===== src/rtl/canny_frame_sequencer.sv =====
// Frame sequencer for a Canny edge pipeline: raster-order image reads,
// pad-pixel flush, beat counting, completion and error reporting.
module canny_frame_sequencer #(
    parameter int unsigned IMG_W   = 512,
    parameter int unsigned IMG_H   = 512,
    parameter int unsigned PAD_MAX = 2048,
    parameter int unsigned AW      = 18
) (
    input  logic          clk,
    input  logic          rstN,
    input  logic          start,
    input  logic          abort,
    input  logic          hold,
    output logic          mem_rd_en,
    output logic [AW-1:0] mem_addr,
    input  logic [7:0]    mem_rd_data,
    output logic [7:0]    pixel_in,
    output logic          pixel_in_valid,
    input  logic          edge_out_valid,
    output logic          busy,
    output logic          done,
    output logic          timeout_err,
    output logic          overrun_err,
    output logic [AW-1:0] out_count
);

    localparam int unsigned N  = IMG_W * IMG_H;
    localparam int unsigned FW = $clog2(PAD_MAX + 1);

    typedef enum logic [2:0] {
        S_IDLE,
        S_FEED,
        S_FLUSH,
        S_DONE,
        S_ERR
    } state_e;

    state_e        state_q, state_d;
    logic [AW-1:0] rd_addr_q, rd_addr_d;
    logic [AW-1:0] out_count_q, out_count_d;
    logic [FW-1:0] flush_cnt_q, flush_cnt_d;
    logic          timeout_q, timeout_d;
    logic          overrun_q, overrun_d;
    logic          rd_pend_q, rd_pend_d;
    logic [7:0]    pix_q, pix_d;
    logic          pix_vld_q, pix_vld_d;
    logic          busy_q, busy_d;
    logic          done_q, done_d;
    logic          rd_fire;
    logic          count_hit;
    logic          busy_now;

    // Next-state, counters, error flags and registered output values
    always_comb begin
        state_d     = state_q;
        rd_addr_d   = rd_addr_q;
        out_count_d = out_count_q;
        flush_cnt_d = flush_cnt_q;
        timeout_d   = timeout_q;
        overrun_d   = overrun_q;
        rd_fire     = 1'b0;
        count_hit   = 1'b0;
        busy_now    = (state_q == S_FEED) || (state_q == S_FLUSH);

        // Tail beats count only while streaming and below a full frame
        if (edge_out_valid) begin
            if (busy_now && (out_count_q != AW'(N))) begin
                out_count_d = out_count_q + AW'(1);
                count_hit   = (out_count_q == AW'(N - 1));
            end else begin
                overrun_d = 1'b1;
            end
        end

        if (abort) begin
            state_d   = S_IDLE;
            rd_addr_d = '0;
        end else begin
            case (state_q)
                S_IDLE, S_ERR: begin
                    if (start) begin
                        state_d     = S_FEED;
                        rd_addr_d   = '0;
                        out_count_d = '0;
                        flush_cnt_d = '0;
                        timeout_d   = 1'b0;
                        overrun_d   = 1'b0;
                    end
                end
                S_FEED: begin
                    if (!hold) begin
                        rd_fire   = 1'b1;
                        rd_addr_d = rd_addr_q + AW'(1);
                        if (rd_addr_q == AW'(N - 1)) begin
                            state_d = S_FLUSH;
                        end
                    end
                    // Completion outranks the final-read transition
                    if (count_hit) begin
                        state_d = S_DONE;
                    end
                end
                S_FLUSH: begin
                    flush_cnt_d = flush_cnt_q + FW'(1);
                    if (count_hit) begin
                        state_d = S_DONE;
                    end else if (flush_cnt_q == FW'(PAD_MAX - 1)) begin
                        state_d   = S_ERR;
                        timeout_d = 1'b1;
                    end
                end
                S_DONE: begin
                    state_d = S_IDLE;
                end
                default: begin
                    state_d = S_IDLE;
                end
            endcase
        end

        busy_d    = (state_d == S_FEED) || (state_d == S_FLUSH);
        done_d    = (state_d == S_DONE);
        rd_pend_d = rd_fire;
        // Image data has priority over pads; nothing leaves once streaming ends
        pix_vld_d = busy_d && (rd_pend_q || (state_d == S_FLUSH));
        pix_d     = (busy_d && rd_pend_q) ? mem_rd_data : 8'd0;
    end

    // State and datapath registers with synchronous active-low reset
    always_ff @(posedge clk) begin
        if (!rstN) begin
            state_q     <= S_IDLE;
            rd_addr_q   <= '0;
            out_count_q <= '0;
            flush_cnt_q <= '0;
            timeout_q   <= 1'b0;
            overrun_q   <= 1'b0;
            rd_pend_q   <= 1'b0;
            pix_q       <= 8'd0;
            pix_vld_q   <= 1'b0;
            busy_q      <= 1'b0;
            done_q      <= 1'b0;
        end else begin
            state_q     <= state_d;
            rd_addr_q   <= rd_addr_d;
            out_count_q <= out_count_d;
            flush_cnt_q <= flush_cnt_d;
            timeout_q   <= timeout_d;
            overrun_q   <= overrun_d;
            rd_pend_q   <= rd_pend_d;
            pix_q       <= pix_d;
            pix_vld_q   <= pix_vld_d;
            busy_q      <= busy_d;
            done_q      <= done_d;
        end
    end

    // Read strobe follows hold in the same cycle; everything else is registered
    assign mem_rd_en      = rd_fire;
    assign mem_addr       = rd_addr_q;
    assign pixel_in       = pix_q;
    assign pixel_in_valid = pix_vld_q;
    assign busy           = busy_q;
    assign done           = done_q;
    assign timeout_err    = timeout_q;
    assign overrun_err    = overrun_q;
    assign out_count      = out_count_q;

endmodule


===== config.mk =====
export PLATFORM = asap7
export DESIGN_NAME = canny_frame_sequencer
export DESIGN_NICKNAME = d
export VERILOG_FILES = /design/src/rtl/canny_frame_sequencer.sv
export SDC_FILE = /design/constraint.sdc
export NUM_CORES = 1
export LEC_CHECK = 0
export ABC_AREA = 0
export BUFFER_PORTS_ARGS = -buffer_cell BUFx3_ASAP7_75t_R
export CAP_MARGIN = 20
export CORE_MARGIN = 1
export CORE_UTILIZATION = 51
export CORNER = BC
export CTS_CLUSTER_DIAMETER = 30
export DETAILED_ROUTE_END_ITERATION = 10
export HOLD_SLACK_MARGIN = 3.0
export PLACE_DENSITY = 0.76
export REMOVE_ABC_BUFFERS = 1
export SETUP_SLACK_MARGIN = 10.0
export SLEW_MARGIN = 10
export SYNTH_ARGS = -nofsm -noshare
export SYNTH_HDL_FRONTEND = slang
export SYNTH_SLANG_ARGS = --single-unit

===== constraint.sdc =====
# times in ps, capacitances in fF
create_clock -name clk -period 225 [get_ports clk]
set_clock_uncertainty 5 [all_clocks]
set_input_delay 33.75 -clock clk [delete_from_list [all_inputs] [get_ports clk]]
set_output_delay 33.75 -clock clk [all_outputs]
set_load 1 [all_outputs]

==> results.sh, run 1 <==
export IMPL_grt_ovfl_total=0
export IMPL_grt_setup_unrepaired="true"
export IMPL_slew_viol_final=0
export IMPL_fp_row_count=34
export IMPL_drt_initial_drc_count=78
export IMPL_cts_buffers=9
export IMPL_clk_pin_slew_ps=26
export IMPL_ir_drop_mv=5.12
export IMPL_setup_viol=0
export IMPL_drt_wirelength_per_cell_um=1.52
export IMPL_gp_congestion=0.563
export IMPL_wl_um=831
export IMPL_drt_pass1_iter_count=4
export IMPL_grt_pass1_vias=3335
export IMPL_finalHoldViolations=0
export IMPL_final_nets=486
export IMPL_grt_max_degree=20
export IMPL_powerDensity_nw_per_um2=15300
export IMPL_chipWidth_um=11.4
export IMPL_clock_latency_ps=47
export IMPL_critPathRequiredTime_ps=258
export IMPL_vias=3394
export IMPL_netlist_area_um2=44.6
export IMPL_worst_slew_pin_slew_ps=50.4
export IMPL_n_antenna_cell=0
export IMPL_yosysMostFrequentCell="DFFHQNx1"
export IMPL_viasPerCell=6.23
export IMPL_clockBufferDepth=2
export IMPL_synthCells=342
export IMPL_yosysTopAreaCellShare_pct=42.5
export IMPL_fp_dieH_um=11.4
export IMPL_fmax_mhz=4450
export IMPL_rr_startpoint="mem_addr[7]"
export IMPL_critical_path_class="reg -> reg"
export IMPL_port_buffers=63
export IMPL_yosys_register_bits=65
export IMPL_area_growth_pct=34.5
export IMPL_synth_top_area_cell="DFFHQNx1"
export IMPL_seq_area_frac_synth_pct=42.5
export IMPL_hp_start="edge_out_valid"
export IMPL_grt_use_total_pct=8.54
export IMPL_synth_commonest_cells="DFFHQNx1, INVx1, AND3x1"
export IMPL_die_area_um2=129
export IMPL_route_detailed_drc=0
export IMPL_postLayoutCoreUtil_pct=70.3
export IMPL_min_path_type="in -> reg"
export IMPL_cts_tree="built"
export IMPL_cp_end_kind="register"
export IMPL_timing_final_crit_period_ps=225
export IMPL_timing_final_crit_share_pct=99.8
export IMPL_io_pins=64
export IMPL_initial_core_util_pct=52.3
export IMPL_slew_headroom_pct=84.3
export IMPL_synth_async_reset_ratio_pct=0
export IMPL_ys_types=35
export IMPL_htree_levels=3
export IMPL_start_kind="register"
export IMPL_synth_ff_type="DFFHQNx1"
export IMPL_netlist_top_cells_area="DFFHQNx1, XNOR2x2, AND3x1"
export IMPL_critPathArrivalTime_ps=257
export IMPL_coreArea_um2=85.3
export IMPL_hpwl_um=633
export IMPL_yosys_warnings=1
export IMPL_tns_ps=0
export IMPL_ant_nets=0
export IMPL_worstSetupStartpoint="mem_addr[7]"
export IMPL_cts_sinks=65
export IMPL_drv_cap=0
export IMPL_grt_pass1_wl_um=1420
export IMPL_drive_above_1_share_pct=49.7
export IMPL_synth_area_per_cell_um2=0.130
export IMPL_cp_max_fo=4
export IMPL_ctsRootBufferMaster="BUFx2"
export IMPL_status="finished, final reports clean"
export IMPL_total_leakage_power_uw=0.0463
[cell type report]
class	instances	area, µm²
Fill cell	451	25.3
Multi-Input combinational cell	210	22.6
Sequential cell	65	19.0
Timing Repair Buffer	128	11.4
Inverter	58	2.62
Clock buffer	14	2.16
Tap cell	68	1.98
Clock inverter	2	0.219
[timing repair]
action / in CTS / in global routing
resized for setup: 5 / 5
setup buffers: 1 / 4
endpoints found under the hold margin: 8 / 1
pin swaps: 6 / 10
gates cloned: 1 / 1
endpoints found under the setup margin: 23 / 23
hold buffers: 8 / 1
[worst max-delay path, cell delays in order (launching register included)]
cell and delay [ps]:
DFFHQNx1 41, OR5x2 41, OR5x1 43, OR2x2 20, AO21x2 21, BUFx3 16
NAND2x1 9, AND3x1 19
[through the flow]
| step | instances | hold slack, ps | setup slack (ps) | instance area (µm²) | power [µW] |
|---|---|---|---|---|---|
| final | 545 | 8.26 | 0.444 | 60.0 | 918 |
| after global routing | 545 | 5.23 | -4.06 | 60.0 | 938 |
| after CTS | 539 | 3.28 | -0.428 | 59.3 | 917 |
| after detailed placement | 513 | 40.4 | -5.29 | 55.9 | 499 |
| after global placement | 513 | 40.8 | -2.54 | 55.9 | 498 |
| after floorplan | 331 | 39.1 | -14.1 | 43.7 | 480 |
[sequential cells by signal (all words and copies together), names as in the netlist]
signal / count
busy: 1
done: 1
flush_cnt_q: 12
mem_addr: 18
out_count: 18
overrun_err: 1
pixel_in: 8
pixel_in_valid: 1
rd_pend_q: 1
state_q: 3
timeout_err: 1
[path summary, 6_finish.rpt]
path	endpoint	slack, ps	cells past startpoint
max	done	0.4	7
min	overrun_err	8	3
max reg2reg	done	0.4	7
min reg2reg	flush_cnt_q[3]	41	2
[where the power goes]
group / leakage [µW] / internal (µW) / switching (µW)
combinational: 0.0334 / 25.8 / 24.4
clock: 0.00207 / 254 / 177
sequential: 0.0108 / 435 / 1.53
[routing by layer]
layer | global-route usage (%) | vias to the layer above | wire length, µm
M1 | - | 1417 | -
M2 | 18.5 | 1757 | 321
M3 | 16.6 | 176 | 393
M4 | 2.83 | 44 | 68
M5 | 3.96 | 0 | 47
M6 | 0 | 0 | 0
M7 | 0 | - | 0
[kinds of logic (layout without fill, tap and decap cells)]
kind of cell	count (synthesis)	in the layout	share of synthesized area (%)
and+or+nand+nor	143	143	30.4
DFF	65	65	42.5
buffers and inverters	69	202	7.85
xor gates and xnor gates	22	22	7.91
AOI/OAI and AO/OA	43	45	11.3
[layout by cell type, fill, tap and decap left out, drive strengths merged, types with 11 or more instances in the layout]
cell,count
OR3,17
OR4,22
DFFHQN,65
BUF,142
XNOR2,17
INV,60
OA211,11
NAND2,15
OAI21,16
AND2,27
AND3,32
No activity file was read; power rests on OpenSTA's default activity.
==> run 2: changes to the inputs <==
--- a/config.mk
+++ b/config.mk
@@ -14,7 +14,7 @@
 export CTS_CLUSTER_DIAMETER = 30
 export DETAILED_ROUTE_END_ITERATION = 10
 export HOLD_SLACK_MARGIN = 3.0
-export PLACE_DENSITY = 0.76
+export PLACE_DENSITY = 0.73
 export REMOVE_ABC_BUFFERS = 1
 export SETUP_SLACK_MARGIN = 10.0
 export SLEW_MARGIN = 10
==> constraint.sdc (replaced) <==
# times in ps, capacitances in fF
create_clock -name clk -period 230 [get_ports clk]
set_clock_uncertainty 5 [all_clocks]
set_input_delay 34.5 -clock clk [delete_from_list [all_inputs] [get_ports clk]]
set_output_delay 34.5 -clock clk [all_outputs]
set_load 1 [all_outputs]
==> results.sh, run 2 (same netlist as run 1, synthesis figures left out) <==
export IMPL_fmax_mhz=4460
export IMPL_fp_row_count=34
export IMPL_rr_startpoint="mem_addr[7]"
export IMPL_critPathRequiredTime_ps=262
export IMPL_powerDensity_nw_per_um2=13800
export IMPL_timing_final_crit_period_ps=224
export IMPL_slew_viol_final=0
export IMPL_grt_max_degree=19
export IMPL_drv_cap=0
export IMPL_die_area_um2=129
export IMPL_cp_max_fo=5
export IMPL_p_int_uw=627
export IMPL_drt_initial_drc_count=66
export IMPL_drt_pass1_iter_count=3
export IMPL_setup_ws_ps=6.01
export IMPL_clockBufferDepth=2
export IMPL_io_pins=64
export IMPL_viasPerCell=6.27
export IMPL_critical_path_class="reg -> reg"
export IMPL_final_cell_mix="BUFx3, DFFHQNx1, INVx1"
export IMPL_hpwl_um=624
export IMPL_worst_slew_pin_slew_ps=51.6
export IMPL_grt_pass1_wl_um=1370
export IMPL_dp_slack_ps=-6.48
export IMPL_p_switching_uw=178
export IMPL_critPathCapture="pixel_in[1]"
export IMPL_vias=3371
export IMPL_total_leakage_power_uw=0.0439
export IMPL_p_comb_share_pct=6.3
export IMPL_p_sw_share_pct=22.1
export IMPL_timing_final_crit_share_pct=97.4
export IMPL_reg2reg_slack_ps=6
export IMPL_worstSetupStartpoint="mem_addr[7]"
export IMPL_start_kind="register"
export IMPL_grt_use_total_pct=8.36
export IMPL_route_detailed_drc=0
export IMPL_final_common_cell="BUFx3"
export IMPL_gp_congestion=0.549
export IMPL_cts_sinks=65
export IMPL_ctsRootBufferMaster="BUFx2"
export IMPL_final_nets=480
export IMPL_finalHoldViolations=0
export IMPL_chipWidth_um=11.4
export IMPL_worstReg2RegEnd="pixel_in[1]"
export IMPL_fp_dieH_um=11.4
export IMPL_fin_cells=538
export IMPL_grt_setup_unrepaired="true"
export IMPL_grt_ovfl_total=0
export IMPL_drt_wirelength_per_cell_um=1.54
export IMPL_power_share_clock_pct=40.7
export IMPL_ir_drop_mv=4.88
export IMPL_status="finished, final reports clean"
export IMPL_min_path_type="in -> reg"
export IMPL_area_growth_pct=31.2
export IMPL_postLayoutCoreUtil_pct=68.6
export IMPL_clock_latency_ps=45
export IMPL_critPathArrivalTime_ps=256
export IMPL_dp_cells=509
export IMPL_ant_nets=0
export IMPL_drive_above_1_share_pct=48.9
export IMPL_n_antenna_cell=0
export IMPL_wl_um=828
export IMPL_htree_levels=3
export IMPL_grt_pass1_vias=3194
export IMPL_fill_cells=473
export IMPL_cts_tree="built"
export IMPL_cts_buffers=9
export IMPL_initial_core_util_pct=52.3
export IMPL_p_seq_share_pct=53.0
export IMPL_slew_headroom_pct=83.9
export IMPL_worstRegToRegCells=7
export IMPL_tns_ps=0
export IMPL_cp_end_kind="register"
export IMPL_setup_viol=0
export IMPL_clk_pin_slew_ps=23
export IMPL_port_buffers=63
export IMPL_coreArea_um2=85.3
==> run 2: what timing repair did <==
item	CTS	global route
pin swaps	13	7
setup endpoints to repair	13	16
setup buffers	3	2
hold endpoints to repair	8	0
cloned	1	0
hold buffers	8	0
resized for setup	4	3
==> run 2: power by group through the flow <==
| stage | clock network (µW) | logic, µW | registers [µW] |
|---|---|---|---|
| 6_report | 327 | 50.6 | 427 |
| 5_1_grt | 341 | 52.9 | 427 |
| 4_1_cts | 327 | 50.8 | 427 |
| 3_5_place_dp | 0 | 44.0 | 444 |
| 3_3_place_gp | 0 | 43.7 | 444 |
| 2_1_floorplan | 0 | 24.8 | 445 |
==> run 2: metrics by stage <==
stage / hold slack [ps] / instance area [µm²] / power, µW
3_3_place_gp: 40.8 / 55.3 / 488
5_1_grt: 3.87 / 58.5 / 821
3_5_place_dp: 42.2 / 55.3 / 488
4_1_cts: 4.76 / 58.3 / 805
6_report: 5.95 / 58.5 / 805
2_1_floorplan: 39.1 / 43.7 / 470
==> run 2: worst max-delay path, cell delays in order (launching register included) <==
cell      delay [ps]
DFFHQNx1          40
OR5x2             41
OR5x1             44
NOR3x1            13
AOI22x1           17
BUFx6f            18
AOI21x1           15
OA211x2           23
==> run 2: worst min path at each step <==
stage | slack [ps] | from | endpoint | cells past startpoint
6_report | 6 | hold | rd_pend_q | 3
5_1_grt | 4 | hold | rd_pend_q | 3
4_1_cts | 5 | hold | rd_pend_q | 3
3_5_place_dp | 42 | flush_cnt_q[3] | flush_cnt_q[3] | 2
3_3_place_gp | 41 | flush_cnt_q[3] | flush_cnt_q[3] | 2
2_1_floorplan | 39 | flush_cnt_q[0] | flush_cnt_q[0] | 1
==> run 2: final cells by class <==
| class | count | area, µm² | share of cell area, % |
|---|---|---|---|
| clock buffers | 15 | 1.75 | 2.99 |
| inverters | 58 | 2.61 | 4.46 |
| multi-input cells | 209 | 22.4 | 38.3 |
| flip-flops and latches | 65 | 19.0 | 32.4 |
| well taps | 68 | 1.98 | 3.39 |
| repair buffers | 123 | 10.8 | 18.4 |
==> run 2: per-layer routing <==
metal	up-vias	routed length [µm]	global-route usage, %
M1	1402	-	-
M2	1777	327	18.4
M3	151	386	15.8
M4	41	72	2.96
M5	0	42	3.93
M6	0	0	0
M7	-	0	0
==> run 3: changes to the inputs <==
--- a/config.mk
+++ b/config.mk
@@ -8,13 +8,16 @@
 export ABC_AREA = 0
 export BUFFER_PORTS_ARGS = -buffer_cell BUFx3_ASAP7_75t_R
 export CAP_MARGIN = 20
-export CORE_MARGIN = 1
-export CORE_UTILIZATION = 51
+export CELL_PAD_IN_SITES_DETAIL_PLACEMENT = 0
+export CELL_PAD_IN_SITES_GLOBAL_PLACEMENT = 1
+export CORE_MARGIN = 1.2
+export CORE_UTILIZATION = 44
 export CORNER = BC
 export CTS_CLUSTER_DIAMETER = 30
 export DETAILED_ROUTE_END_ITERATION = 10
 export HOLD_SLACK_MARGIN = 3.0
-export PLACE_DENSITY = 0.73
+export PLACE_DENSITY = 0.79
+export RECOVER_POWER = 50
 export REMOVE_ABC_BUFFERS = 1
 export SETUP_SLACK_MARGIN = 10.0
 export SLEW_MARGIN = 10
==> results.sh, run 3 (same netlist as run 1, synthesis figures left out) <==
export IMPL_fmax_mhz=4500
export IMPL_chipWidth_um=12.5
export IMPL_cp_max_fo=8
export IMPL_reg2reg_slack_ps=8
export IMPL_final_common_cell="BUFx3"
export IMPL_worst_slew_pin_slew_ps=58.2
export IMPL_clockBufferDepth=2
export IMPL_htree_levels=3
export IMPL_slew_viol_final=0
export IMPL_drive_above_1_share_pct=48.9
export IMPL_path_cells="BUFx3 > OA31x2 > OR5x2 > OR5x1 > XNOR2x2 > AND2x2"
export IMPL_total_leakage_power_uw=0.0420
export IMPL_cp_slowest_cell="DFFHQNx1"
export IMPL_ctsRootBufferMaster="BUFx2"
export IMPL_timing_final_crit_share_pct=96.6
export IMPL_power_share_clock_pct=37.7
export IMPL_grt_max_degree=21
export IMPL_min_path_type="in -> reg"
export IMPL_worstSetupStartpoint="state_q[0]"
export IMPL_setup_viol=0
export IMPL_grt_pass1_wl_um=1380
export IMPL_drt_initial_drc_count=55
export IMPL_cp_top_family="simple AND/OR/NAND/NOR gates"
export IMPL_gp_congestion=0.531
export IMPL_drv_cap=0
export IMPL_worstReg2RegEnd="mem_addr[11]"
export IMPL_worstRegToRegCells=6
export IMPL_routed_top_layer="M5"
export IMPL_critical_path_class="reg -> reg"
export IMPL_critPathArrivalTime_ps=255
export IMPL_area_growth_pct=29.7
export IMPL_ant_nets=0
export IMPL_cp_num_buf_inv=1
export IMPL_final_nets=482
export IMPL_grt_setup_unrepaired="true"
export IMPL_wl_um=830
export IMPL_drt_pass1_iter_count=2
export IMPL_critPathCapture="mem_addr[11]"
export IMPL_rr_startpoint="state_q[0]"
export IMPL_wl_m2_um=338
export IMPL_postPlaceCellArea_um2=55.8
export IMPL_cpPeakStageDelay_ps=53
export IMPL_fin_cells=544
export IMPL_dp_cells=515
export IMPL_hold_depth=3
export IMPL_wl_m4_um=74
export IMPL_finalHoldViolations=0
export IMPL_wl_m3_um=373
export IMPL_cp_end_kind="register"
export IMPL_final_cell_mix="BUFx3, BUFx2, DFFHQNx1"
export IMPL_p_comb_share_pct=6.2
export IMPL_final_cell_area_um2=57.8
export IMPL_p_switching_uw=173
export IMPL_critPathRequiredTime_ps=263
export IMPL_grt_pass1_vias=3217
export IMPL_fill_cells=566
export IMPL_cts_sinks=65
export IMPL_fp_dieH_um=12.5
export IMPL_fp_row_count=36
export IMPL_cts_tree="built"
export IMPL_p_seq_share_pct=56.1
export IMPL_slew_headroom_pct=81.8
export IMPL_coreArea_um2=97.1
export IMPL_viasPerCell=6.12
export IMPL_grt_ovfl_total=0
export IMPL_vias=3331
export IMPL_status="finished, final reports clean"
export IMPL_die_area_um2=155
export IMPL_cts_buffers=9
export IMPL_powerDensity_nw_per_um2=13200
export IMPL_port_buffers=63
export IMPL_timing_final_crit_period_ps=222
export IMPL_ir_drop_mv=5.87
export IMPL_n_antenna_cell=0
export IMPL_p_sw_share_pct=22.7
export IMPL_crit_cells=6
export IMPL_grt_use_total_pct=6.84
export IMPL_clock_latency_ps=46
export IMPL_io_pins=64
export IMPL_start_kind="register"
export IMPL_p_int_uw=588
export IMPL_hpwl_um=644
export IMPL_clk_pin_slew_ps=22
export IMPL_route_detailed_drc=0
export IMPL_drt_wirelength_per_cell_um=1.53
export IMPL_initial_core_util_pct=45.9
run 3: power groups by stage:
stage | clock network, µW | logic, µW | registers, µW
6_report | 287 | 47.5 | 427
5_1_grt | 304 | 50.1 | 427
4_1_cts | 291 | 48.1 | 427
3_5_place_dp | 0 | 43.8 | 444
3_3_place_gp | 0 | 43.9 | 444
2_1_floorplan | 0 | 24.8 | 445
run 3: repair_timing:
action,4_1_cts,5_1_grt
gates resized for setup,5,3
hold buffers,8,0
cloned,1,0
setup buffers,2,3
endpoints found under the setup margin,19,16
pin swaps,3,10
hold endpoints to repair,8,0
run 3: area by class of cell:
| cell class | count | area [µm²] | share of cell area, % |
|---|---|---|---|
| sequential | 65 | 19.0 | 32.8 |
| inverter | 58 | 2.61 | 4.51 |
| clock inverter | 1 | 0.0729 | 0.126 |
| clock buffer | 14 | 1.43 | 2.47 |
| tap | 72 | 2.10 | 3.63 |
| timing repair buffer | 125 | 10.2 | 17.7 |
| multi-input combinational | 209 | 22.4 | 38.8 |
run 3: worst min-delay path by stage:
stage | from | endpoint | slack, ps
2_1_floorplan | flush_cnt_q[0] | flush_cnt_q[0] | 39
3_3_place_gp | flush_cnt_q[3] | flush_cnt_q[3] | 40
3_5_place_dp | flush_cnt_q[3] | flush_cnt_q[3] | 41
4_1_cts | hold | rd_pend_q | 5
5_1_grt | hold | rd_pend_q | 4
6_report | hold | rd_pend_q | 6
run 3: stage by stage:
stage / worst slack, ps / TNS [ps] / hold slack, ps / power (µW) / util (%)
CTS: 7.38 / 0 / 4.67 / 766 / 60.0
global placement: 0.212 / 0 / 40.5 / 488 / 57.4
global route: 1.88 / 0 / 3.78 / 781 / 59.5
floorplan: -9.11 / -96.2 / 39.1 / 470 / -
detailed placement: -2.14 / -15.8 / 40.6 / 488 / 57.4
finish: 7.73 / 0 / 6.30 / 761 / 59.5
run 3: layer usage:
metal,up-vias,track usage (%)
M7,-,0
M6,0,0
M5,0,3.71
M4,40,2.50
M3,144,12.5
M2,1741,15.1
M1,1406,-
run 3: worst register-to-register path: stages (launching register included):
cell and delay, ps:
DFFHQNx1 53, BUFx3 21, OA31x2 18, OR5x2 48, OR5x1 36, XNOR2x2 22, AND2x2 14
